[config.mk]
export PLATFORM = ihp-sg13g2
export DESIGN_NAME = pipeline_merge_packet_scheduler
export DESIGN_NICKNAME = d
export VERILOG_FILES = /design/src/rtl/pipeline_merge_packet_scheduler_pkg.sv /design/src/rtl/pipeline_merge_packet_scheduler_arbiter_round_robin_mask.sv /design/src/rtl/pipeline_merge_packet_scheduler.sv
export SDC_FILE = /design/constraint.sdc
export NUM_CORES = 1
export LEC_CHECK = 0
export ABC_AREA = 0
export BUFFER_PORTS_ARGS = -buffer_cell sg13g2_buf_2
export CAP_MARGIN = 20
export CORE_MARGIN = 20
export CORE_UTILIZATION = 51
export CTS_BUF_LIST = sg13g2_buf_8
export DETAILED_ROUTE_END_ITERATION = 7
export PLACE_DENSITY = 0.78
export SLEW_MARGIN = 0
export SYNTH_ARGS = -nofsm -noshare
export SYNTH_HDL_FRONTEND = slang
export SYNTH_HIERARCHICAL = 1
export SYNTH_SLANG_ARGS = --single-unit
export TNS_END_PERCENT = 1
[constraint.sdc]
create_clock -name clock -period 1.2 [get_ports clock]
set_input_delay 0.24 -clock clock [delete_from_list [all_inputs] [get_ports clock]]
set_output_delay 0.24 -clock clock [all_outputs]
set_load 0.1 [all_outputs]
[src/rtl/pipeline_merge_packet_scheduler_pkg.sv]
// Shared definitions for the packet merge scheduler: FSM state encoding and
// the width helpers for the per-grant beat counter.
package pipeline_merge_packet_scheduler_pkg;

    typedef enum logic {
        IDLE = 1'b0,
        BUSY = 1'b1
    } state_t;

    function automatic int clog2(input int value);
        int r;
        r = 0;
        for (int i = 0; i < 31; i++) begin
            if ((1 << i) < value) begin
                r = i + 1;
            end
        end
        return r;
    endfunction

    // A zero-width counter is not legal, so the unlimited case still gets one bit.
    function automatic int beat_cnt_width(input int max_beats);
        int w;
        w = clog2(max_beats + 1);
        return (w < 1) ? 1 : w;
    endfunction

endpackage

[src/rtl/pipeline_merge_packet_scheduler_arbiter_round_robin_mask.sv]
// Combinational round-robin pick: one-hot grant of the first request at or
// after the one-hot pointer, found with a double-width lowest-set-bit search.
module arbiter_round_robin_mask #(
    parameter int N = 4
) (
    input  logic [N-1:0] req,
    input  logic [N-1:0] ptr,
    output logic [N-1:0] gnt
);

    localparam int DN = 2 * N;

    logic [N-1:0]  below_ptr;
    logic [DN-1:0] dbl_req;
    logic [DN-1:0] dbl_gnt;

    always_comb begin
        below_ptr = ptr - N'(1);
        // Lower half sees only requests at/after the pointer; upper half wraps.
        dbl_req   = {req, req & ~below_ptr};
        dbl_gnt   = dbl_req & ~(dbl_req - DN'(1));
        gnt       = dbl_gnt[N-1:0] | dbl_gnt[DN-1:N];
    end

endmodule

[src/rtl/pipeline_merge_packet_scheduler.sv]
// Merges INPUT_COUNT ready/valid packet sources onto one output pipeline,
// granting whole packets (or MAX_BEATS chunks) round-robin through a skid buffer.
module pipeline_merge_packet_scheduler
    import pipeline_merge_packet_scheduler_pkg::*;
#(
    parameter int WORD_WIDTH  = 8,
    parameter int INPUT_COUNT = 4,
    parameter int MAX_BEATS   = 16
) (
    input  logic                              clock,
    input  logic                              clear,
    input  logic [INPUT_COUNT-1:0]            input_valid,
    output logic [INPUT_COUNT-1:0]            input_ready,
    input  logic [INPUT_COUNT-1:0]            input_last,
    input  logic [WORD_WIDTH*INPUT_COUNT-1:0] input_data,
    output logic                              output_valid,
    input  logic                              output_ready,
    output logic                              output_last,
    output logic [WORD_WIDTH-1:0]             output_data,
    output logic [INPUT_COUNT-1:0]            grant
);

    // state | meaning
    // IDLE  | no owner; arbitrate among valid inputs this cycle
    // BUSY  | grant held; accept beats from owner until last or beat limit

    localparam int N  = INPUT_COUNT;
    localparam int CW = beat_cnt_width(MAX_BEATS);
    localparam logic [CW-1:0] LIMIT    = CW'(MAX_BEATS);
    localparam logic [CW-1:0] LIMIT_M1 = CW'(MAX_BEATS - 1);
    localparam logic [CW-1:0] CNT_MAX  = (MAX_BEATS != 0) ? LIMIT : {CW{1'b1}};

    state_t              state, state_next;
    logic [N-1:0]        grant_next, ptr, ptr_next, arb_gnt;
    logic [CW-1:0]       cnt, cnt_next;
    logic                buf_nf;
    logic                accept, pop, cnt_hit, beat_last;
    logic [WORD_WIDTH-1:0] sel_data;
    logic                sel_last;
    logic                skid_valid;
    logic [WORD_WIDTH:0] skid_beat;
    logic [1:0]          occ_next;

    arbiter_round_robin_mask #(.N(N)) u_arb (
        .req (input_valid),
        .ptr (ptr),
        .gnt (arb_gnt)
    );

    always_comb begin
        sel_data = '0;
        sel_last = 1'b0;
        for (int j = 0; j < N; j++) begin
            sel_data = sel_data | (input_data[WORD_WIDTH*j +: WORD_WIDTH] & {WORD_WIDTH{grant[j]}});
            sel_last = sel_last | (input_last[j] & grant[j]);
        end
        cnt_hit   = (MAX_BEATS != 0) && (cnt == LIMIT_M1);
        beat_last = sel_last | cnt_hit;
    end

    always_ff @(posedge clock or posedge clear) begin
        if (clear) begin
            state <= IDLE;
            grant <= '0;
            ptr   <= {{(N-1){1'b0}}, 1'b1};
            cnt   <= '0;
        end else begin
            state <= state_next;
            grant <= grant_next;
            ptr   <= ptr_next;
            cnt   <= cnt_next;
        end
    end

    always_comb begin
        state_next = state;
        grant_next = grant;
        ptr_next   = ptr;
        cnt_next   = cnt;
        case (state)
            IDLE: begin
                if (|input_valid) begin
                    state_next = BUSY;
                    grant_next = arb_gnt;
                    cnt_next   = '0;
                end
            end
            BUSY: begin
                if (accept) begin
                    if (cnt != CNT_MAX) begin
                        cnt_next = cnt + CW'(1);
                    end
                    if (beat_last) begin
                        state_next = IDLE;
                        grant_next = '0;
                        ptr_next   = {grant[N-2:0], grant[N-1]};
                    end
                end
            end
            default: state_next = IDLE;
        endcase
    end

    always_comb begin
        input_ready = (state == BUSY && buf_nf) ? grant : '0;
        accept      = |(input_valid & input_ready);
        pop         = output_valid & output_ready;
        occ_next    = 2'(output_valid) + 2'(skid_valid) + 2'(accept) - 2'(pop);
    end

    // Head register drives the outputs; the skid entry catches the beat that
    // was already accepted when the stall became visible.
    always_ff @(posedge clock or posedge clear) begin
        if (clear) begin
            output_valid <= 1'b0;
            output_last  <= 1'b0;
            output_data  <= '0;
            skid_valid   <= 1'b0;
            skid_beat    <= '0;
            buf_nf       <= 1'b1;
        end else begin
            if (!output_valid || pop) begin
                if (skid_valid) begin
                    output_valid <= 1'b1;
                    {output_last, output_data} <= skid_beat;
                    skid_valid <= accept;
                    if (accept) begin
                        skid_beat <= {beat_last, sel_data};
                    end
                end else begin
                    output_valid <= accept;
                    if (accept) begin
                        {output_last, output_data} <= {beat_last, sel_data};
                    end
                end
            end else if (accept) begin
                skid_valid <= 1'b1;
                skid_beat  <= {beat_last, sel_data};
            end
            buf_nf <= (occ_next < 2'd2);
        end
    end

endmodule

==> impl_metrics.py, run 1 <==
metrics = {
    "status": {
        "outcome": "completed",
    },
    "critical_path": {
        "setup.worst_path.end": "input_ready[0]",
        "r2r-end": "skid_beat[1]",
        "crit_start": "state",
        "reg2reg_from": "grant[0]",
        "critPathCaptureType": "primary output",
        "worstSetupStartpointType": "register",
        "worstSetupPathType": "register to primary output",
        "rr_worst_depth": 6,
        "crit_fanout": 5,
        "cp.arrival_ns": 0.89,
        "crit_required_ns": 0.96,
        "reg2reg_slack_ns": 0.12,
    },
    "yosys": {
        "synth_cell_types": 29,
        "ys_ff_latch": 35,
        "ys_seq_area_share_pct": 46.24,
        "synthCells": 212,
        "synthesis.area_mm2": 0.003709,
        "syn_nets": 255,
        "syn_area_per_cell_um2": 17.49,
        "yosys_warnings": 4,
    },
    "timing": {
        "fin_worst_hold_slack_ns": 0.3130,
        "setup_viol": 0,
        "finalCritPeriodShare_pct": 94.09,
        "slew_violations": 0,
        "hold_violations": 0,
        "rsz0062_at_grt": "no",
        "worstMarginPinSlew_ns": 0.2254,
        "relSlewSlack_pct": 91.01,
        "drv_fanout": 0,
        "skew_ns": 0.002938,
        "min_period_ns": 1.129,
        "fmax_ghz": 0.8857,
    },
    "floorplanning": {
        "rows": 21,
        "die_x_um": 125.3,
        "die_area_mm2": 0.01569,
        "ios": 61,
        "die_h_um": 125.3,
        "core_area_mm2": 0.006744,
        "initial_utilization_pct": 54.99,
        "tapCellCount": 0,
    },
    "routing": {
        "wl_per_cell_um": 26.51,
        "num_vias": 1850,
        "antenna_left": 0,
        "first_pass_iters": 4,
        "routed_wl_mm": 7.954,
        "vias_per_cell": 6.167,
        "drtIter0Drc": 70,
        "drc": 0,
    },
    "clocking": {
        "cts_sinks": 35,
        "cts-htree-levels": 3,
        "clk_latency_ns": 0.17,
        "cts_buffers": 9,
        "root_buffer": "buf_8",
        "post-cts-setup-buffers": 0,
        "cts.hold.buffers_added": 0,
        "clock_tree.buffer_depth": 2,
        "cts_tree": "done",
        "clk_pin_slew_worst_paths_ns": 0.03,
    },
    "placement": {
        "place_congestion": 0.5176,
        "io_buffers": 60,
        "dpl-instance-area_mm2": 0.004360,
        "dp_cells": 286,
        "place_hpwl_mm": 6.420,
    },
    "grt": {
        "grt_max_degree": 9,
        "grt_util_all_layers_pct": 7.032,
        "grt_pass1_vias": 1886,
        "grt_pass1_wl_mm": 12.20,
        "grt.overflow.total": 0,
        "antenna_found_initial": 0,
    },
    "finish": {
        "n_antenna_cell": 0,
        "final_area_mm2": 0.004623,
        "fin_cells": 300,
        "fill_cells": 335,
        "layout.nets": 340,
        "syn2layout_area_growth_pct": 24.66,
        "drive_gt1_share_pct": 30.67,
    },
    "power": {
        "worst_ir_drop_vdd_uv": 7607,
        "power_density_mw_per_mm2": 1169,
        "p_total_mw": 5.403,
        "power.leakage_nw": 162.8,
    },
    "job": {
        "drv_cap": 0,
    },
    "worst_hold_path": {
        "worstHoldPathType": "register to register",
    },
}
[state kept, by name, summed over array words and instances (netlist names)]
signal and count:
skid_beat 9, output_data 8, cnt 5, grant 4, ptr 4, buf_nf 1
output_last 1, output_valid 1, skid_valid 1, state 1
[cell usage after synthesis]
library cell | number | area share, %
nor3_2 | 1 | 0.44
mux2_1 | 29 | 14
or4_1 | 1 | 0.39
buf_16 | 1 | 1.2
inv_1 | 9 | 1.3
dfrbpq_1 | 35 | 46
nor2b_1 | 6 | 1.5
nand2_1 | 24 | 4.7
nor4_1 | 2 | 0.59
o21ai_1 | 13 | 3.2
nand3b_1 | 8 | 2.7
a21o_2 | 1 | 0.39
a221oi_1 | 3 | 1.2
and2_1 | 6 | 1.5
xnor2_1 | 1 | 0.39
or2_1 | 3 | 0.73
and3_1 | 1 | 0.34
mux2_2 | 1 | 0.54
nand4_1 | 4 | 1.2
buf_1 | 6 | 1.2
buf_4 | 3 | 1.2
nand3_1 | 6 | 1.5
a22oi_1 | 21 | 6.1
a21o_1 | 7 | 2.4
a21oi_2 | 2 | 0.78
a21oi_1 | 7 | 1.7
nand2b_1 | 5 | 1.2
buf_2 | 1 | 0.24
nor2_1 | 5 | 0.98
[per-layer routing]
layer	share of wire, %	global-route usage, %	routed length [um]
Metal5	0	0	0
Metal4	0.98	0	78
Metal3	41	10.31	3233
Metal2	58	18.93	4642
[critical path, stage by stage, from the launching register on]
cell and delay, ns:
dfrbpq_1 0.20, nor2b_1 0.18, and2_1 0.12, buf_2 0.21
[worst min-delay path by stage]
stage / startpoint / end / slack [ns] / cells past startpoint
after floorplan: skid_beat[8] / skid_beat[8] / 0.29 / 1
after global placement: skid_beat[3] / skid_beat[3] / 0.31 / 1
after detailed placement: skid_beat[8] / skid_beat[8] / 0.31 / 1
after CTS: skid_beat[8] / skid_beat[8] / 0.32 / 1
after global routing: skid_beat[0] / skid_beat[0] / 0.33 / 1
final: skid_beat[8] / skid_beat[8] / 0.31 / 1
[report_power, final]
group	internal, mW	switching, mW
clock network	0.562	0.324
logic	0.777	1.36
registers	2.17	0.206
[timing repair]
item,in CTS,in global routing
pin swaps,0,1
endpoints found under the hold margin,0,0
endpoints found under the setup margin,1,5
resized for setup,1,6
[layout by cell type (no fill, tap or decap)]
cell and count:
nor2_1 4, nand3_1 6, and3_1 1, or4_1 1, nor4_1 2, buf_1 11, o21ai_1 13, mux2_2 1
a21oi_1 7, nand2b_1 5, nand4_1 4, mux2_1 29, buf_4 5, buf_8 11, xnor2_1 1, a21o_2 1
nor2b_1 6, a21oi_2 2, dfrbpq_2 2, inv_1 13, buf_2 67, nor2_2 1, nand3b_1 8, a21o_1 7
nand2_1 24, or2_1 3, dfrbpq_1 33, inv_2 1, nor3_2 1, a22oi_1 21, a221oi_1 3, and2_1 6
[area by class of cell]
class,count,area (um2),area share [%]
clock buffer,9,212.3,4.592
clock inverter,5,27.22,0.5887
inverter,9,50.80,1.099
multi-input combinational,157,1807,39.09
sequential,35,1718,37.17
timing repair buffer,85,807.4,17.46
[stage by stage]
stage / setup slack [ns] / setup TNS [ns] / utilization [%]
final: 0.07090 / 0 / 68.55
after global routing: 0.0002278 / 0 / 68.55
after CTS: 0.01155 / 0 / 68.28
after detailed placement: 0.01130 / 0 / 64.65
after global placement: -0.003901 / -0.003901 / 64.65
after floorplan: -0.1281 / -1.835 / -
[logic make-up after synthesis]
group / count (synthesis) / synth area share, %
buffers and inverters: 20 / 5.138
XOR/XNOR: 1 / 0.3915
multiplexers: 30 / 14.73
flip-flops: 35 / 46.24
AND/OR/NAND/NOR: 72 / 17.71
AO/OA/AOI/OAI: 54 / 15.78
Power figures use the tool's default switching activity.
==> run 2: changes to the inputs <==
Settings changed: CORE_ASPECT_RATIO set to 1.5.
==> run 2 against run 1 <==
Against the previous run: sequential share of layout area grew 0.36 points; global-route usage fell by 0.42 points; total power fell by 1.0%; clock power down 2%; worst setup slack lost 0.016 ns; register-to-register slack lost 0.02 ns; via count grew 1.4%; die area increased by 0.89%; count of clock-buffer cells in the layout stayed put; critical endpoint unchanged; largest cell class unchanged.
==> impl_metrics.py, run 2 (same netlist as run 1, synthesis figures left out) <==
metrics = {
    "clocking": {
        "root_buffer": "buf_8",
        "cts.hold.buffers_added": 0,
        "clk_pin_slew_worst_paths_ns": 0.03,
        "clock_tree.buffer_depth": 2,
        "cts_sinks": 35,
        "cts_tree": "done",
        "cts-htree-levels": 3,
        "cts_buffers": 9,
        "clk_latency_ns": 0.17,
    },
    "status": {
        "outcome": "completed",
    },
    "timing": {
        "hold_violations": 0,
        "min_period_ns": 1.145,
        "slew_violations": 0,
        "fmax_ghz": 0.8733,
        "skew_ns": 0.002318,
        "finalCritPeriodShare_pct": 95.42,
        "rsz0062_at_grt": "no",
        "relSlewSlack_pct": 88.35,
        "drv_fanout": 0,
        "setup_viol": 0,
        "setup_ws_ns": 0.05492,
        "worstMarginPinSlew_ns": 0.2920,
    },
    "critical_path": {
        "crit_fanout": 7,
        "cp.arrival_ns": 0.91,
        "worstSetupPathType": "register to primary output",
        "crit_chain": "buf_1, and2_1, buf_4",
        "critPathCaptureType": "primary output",
        "cpPeakStageDelay_ns": 0.25,
        "cp_slowest_cell": "dfrbpq_1",
        "crit_required_ns": 0.96,
        "worstSetupStartpointType": "register",
    },
    "finish": {
        "final_cell_mix": "58 x buf_2, 34 x dfrbpq_1, 29 x mux2_1",
        "drive_gt1_share_pct": 26.51,
        "largest_reg_flops": 9,
        "syn2layout_area_growth_pct": 23.34,
        "n_antenna_cell": 0,
        "fill_cells": 338,
        "top_register": "skid_beat",
        "layout_commonest_cell": "buf_2",
        "fin_cells": 298,
        "reg_top3": "skid_beat x9, output_data x8, cnt x5",
        "layout.nets": 338,
    },
    "floorplanning": {
        "die_h_um": 144.4,
        "core_area_mm2": 0.006793,
        "rows": 26,
        "initial_utilization_pct": 54.59,
        "die_x_um": 109.6,
        "ios": 61,
        "die_area_mm2": 0.01583,
        "tapCellCount": 0,
    },
    "placement": {
        "io_buffers": 60,
        "place_ws_ns": 0.06191,
        "place_congestion": 0.5767,
        "dp_cells": 284,
        "place_hpwl_mm": 6.354,
    },
    "grt": {
        "grt.overflow.total": 0,
        "grt_pass1_vias": 1753,
        "grt_max_degree": 9,
        "grt_util_all_layers_pct": 6.610,
        "grt_pass1_wl_mm": 11.53,
        "antenna_found_initial": 0,
    },
    "routing": {
        "wl_per_cell_um": 25.88,
        "antenna_left": 0,
        "vias_per_cell": 6.295,
        "drtIter0Drc": 134,
        "routed_wl_mm": 7.713,
        "drc": 0,
        "first_pass_iters": 4,
        "num_vias": 1876,
    },
    "power": {
        "power_density_mw_per_mm2": 1169,
        "power.leakage_nw": 169.5,
        "worst_ir_drop_vdd_uv": 7155,
    },
    "worst_hold_path": {
        "worstHoldPathType": "register to register",
    },
    "job": {
        "drv_cap": 0,
    },
}
run 2: changes by cell type in the layout (fill, tap and decap cells not counted):
cell and change:
buf_4 -2, inv_2 -1, dfrbpq_1 +1, inv_1 +1
dfrbpq_2 -1, buf_2 -9, buf_1 +9
run 2: critical path: cells and delay by family, from the launching register on:
family	cells	cell delay [ns]
buffers and inverters	2	0.36
and+or+nand+nor	1	0.13
DFF	1	0.25
run 2: path summary, 6_finish.rpt:
path | depth (start not counted) | end | start | slack (ns)
setup / recovery | 3 | input_ready[0] | grant[0] | 0.05
hold / removal | 1 | skid_beat[5] | skid_beat[5] | 0.32
setup reg to reg | 4 | ptr[2] | cnt[1] | 0.10
hold reg to reg | 1 | skid_beat[5] | skid_beat[5] | 0.32
max in group asynchronous | 3 | skid_beat[5] | clear | 0.50
min in group asynchronous | 2 | buf_nf | clear | 0.42
run 2: routing by layer:
| metal | share of wire (%) | GRT usage [%] | vias up | routed length, um |
|---|---|---|---|---|
| Metal1 | - | - | 970 | - |
| Metal2 | 57 | 18.09 | 861 | 4400 |
| Metal3 | 40 | 9.430 | 45 | 3083 |
| Metal4 | 3.0 | 0 | 0 | 229 |
| Metal5 | 0 | 0 | - | 0 |
run 2: final cells by class:
class,instances,area [um2],share of cell area (%)
inverter,9,48.99,1.071
clock inverter,5,27.22,0.5950
timing repair buffer,83,762.0,16.66
clock buffer,9,212.3,4.641
sequential,35,1716,37.52
multi-input combinational,157,1807,39.51
run 2: stage by stage:
| stage | hold WS, ns | total power, mW | instance area [um2] | setup TNS (ns) | util [%] |
|---|---|---|---|---|---|
| detailed placement | 0.3029 | 4.478 | 4318 | 0 | 63.57 |
| CTS | 0.3100 | 5.351 | 4558 | 0 | 67.09 |
| global placement | 0.3017 | 4.439 | 4318 | 0 | 63.57 |
| finish | 0.3158 | 5.348 | 4574 | 0 | 67.33 |
| global route | 0.3174 | 5.564 | 4574 | 0 | 67.33 |
| floorplan | 0.2900 | 4.019 | 3714 | -1.835 | - |
run 2: power by group:
part | total, mW | internal, mW | switching [mW]
registers | 2.38 | 2.17 | 0.205
logic | 2.10 | 0.761 | 1.34
clock network | 0.872 | 0.562 | 0.311
run 2: what timing repair did:
item,4_1_cts,5_1_grt
gates resized for setup,0,3
setup buffers,0,0
endpoints found under the hold margin,0,0
setup endpoints to repair,0,3
==> run 3: changes to the inputs <==
Clock period 1.2 ns to 1.4 ns, I/O delays scaled along.
==> run 3 against run 2 <==
Against the previous run: largest power group unchanged; critical endpoint unchanged; clock skew about the same; via count fell by 1.8%; count of clock-buffer cells in the layout stayed put.
==> impl_metrics.py, run 3 (same netlist as run 1, synthesis figures left out) <==
metrics = {
    "status": {
        "outcome": "completed",
    },
    "clocking": {
        "post-cts-setup-buffers": 0,
        "clk_latency_ns": 0.17,
        "cts_resized": 0,
        "cts_tree": "done",
        "cts-htree-levels": 3,
        "clock_tree.buffer_depth": 2,
        "cts.hold.buffers_added": 0,
        "root_buffer": "buf_8",
        "clk_pin_slew_worst_paths_ns": 0.02,
        "cts_sinks": 35,
        "cts_buffers": 9,
    },
    "worst_hold_path": {
        "min_to": "output_data[7]",
        "hold_depth": 1,
        "hp-start": "output_data[7]",
        "worstHoldPathType": "register to register",
    },
    "finish": {
        "ff_latch_area_mm2": 0.001715,
        "drive_gt1_share_pct": 26.10,
        "n_antenna_cell": 0,
        "layout.nets": 335,
        "multi_input_area_mm2": 0.001807,
        "top_register": "skid_beat",
        "fin_cells": 295,
        "largest_reg_flops": 9,
        "final_cell_mix": "62 x buf_2, 35 x dfrbpq_1, 29 x mux2_1",
        "layout_commonest_cell": "buf_2",
        "reg_top3": "skid_beat x9, output_data x8, cnt x5",
        "fill_cells": 345,
        "syn2layout_area_growth_pct": 21.43,
    },
    "routing": {
        "antenna_left": 0,
        "num_vias": 1842,
        "routed_wl_mm": 7.684,
        "vias_per_cell": 6.244,
        "drc": 0,
        "wl_per_cell_um": 26.05,
        "drtIter0Drc": 95,
        "first_pass_iters": 4,
    },
    "critical_path": {
        "crit_required_ns": 1.12,
        "r2r-end": "output_data[6]",
        "reg2reg_from": "grant[0]",
        "reg2reg_slack_ns": 0.23,
        "cp.arrival_ns": 0.97,
        "crit_start": "grant[0]",
        "critPathCaptureType": "primary output",
        "crit_fanout": 8,
        "rr_worst_depth": 5,
        "worstSetupStartpointType": "register",
        "worstSetupPathType": "register to primary output",
    },
    "timing": {
        "rsz0062_at_grt": "no",
        "fmax_ghz": 0.7968,
        "finalSetupTns_ns": 0,
        "min_period_ns": 1.255,
        "slew_violations": 0,
        "relSlewSlack_pct": 89.22,
        "finalCritPeriodShare_pct": 89.64,
        "skew_ns": 0.002475,
        "drv_fanout": 0,
        "fin_worst_hold_slack_ns": 0.3144,
        "hold_violations": 0,
        "worstMarginPinSlew_ns": 0.2703,
        "setup_viol": 0,
    },
    "job": {
        "drv_cap": 0,
    },
    "grt": {
        "grt.overflow.total": 0,
        "grt_util_all_layers_pct": 6.739,
        "antenna_found_initial": 0,
        "grt_max_degree": 9,
        "grt_pass1_vias": 1755,
        "grt_pass1_wl_mm": 11.66,
    },
    "floorplanning": {
        "rows": 26,
        "tapCellCount": 0,
        "die_x_um": 109.6,
        "die_area_mm2": 0.01583,
        "initial_utilization_pct": 54.59,
        "ios": 61,
        "core_area_mm2": 0.006793,
        "die_h_um": 144.4,
    },
    "placement": {
        "place_congestion": 0.5692,
        "dp_cells": 281,
        "io_buffers": 60,
        "place_hpwl_mm": 6.224,
    },
    "power": {
        "power.leakage_nw": 170.0,
        "worst_ir_drop_vdd_uv": 5384,
        "power_density_mw_per_mm2": 1007,
    },
}
==> run 3: critical path: stages (launching register included) <==
cell and delay (ns):
dfrbpq_1 0.28, buf_1 0.20, and2_1 0.12, buf_2 0.21
==> run 3: worst max path at each step <==
stage                endpoint  slack, ns  cells past startpoint
5_1_grt        input_ready[0]       0.09                      3
3_3_place_gp   output_data[3]       0.15                      6
4_1_cts        input_ready[0]       0.15                      3
6_report       input_ready[0]       0.15                      3
3_5_place_dp   output_data[0]       0.14                      6
2_1_floorplan  input_ready[3]       0.01                      3
==> run 3: routing by layer <==
layer | global-route usage [%] | routed length [um] | up-vias
Metal1 | - | - | 960
Metal2 | 18.56 | 4227 | 827
Metal3 | 9.520 | 3104 | 55
Metal4 | 0 | 352 | 0
Metal5 | 0 | 0 | -
==> run 3: through the flow <==
| step | area [um2] | setup WS (ns) | utilization [%] | power, mW |
|---|---|---|---|---|
| floorplan | 3712 | 0.01362 | - | 3.444 |
| global placement | 4264 | 0.1524 | 62.77 | 3.769 |
| detailed placement | 4264 | 0.1374 | 62.77 | 3.801 |
| CTS | 4503 | 0.1473 | 66.29 | 4.559 |
| global route | 4503 | 0.08717 | 66.29 | 4.736 |
| finish | 4503 | 0.1450 | 66.29 | 4.534 |
==> run 3: area by class of cell <==
class	instances	area share (%)
flip-flops and latches	35	38.07
inverters	9	1.088
clock buffers	9	4.714
clock inverters	5	0.6044
multi-input cells	157	40.13
repair buffers	80	15.39
==> run 3: report_power, final <==
| part | internal [mW] | switching, mW | total, mW |
|---|---|---|---|
| Sequential | 1.86 | 0.183 | 2.04 |
| Combinational | 0.610 | 1.13 | 1.74 |
| Clock | 0.481 | 0.267 | 0.748 |
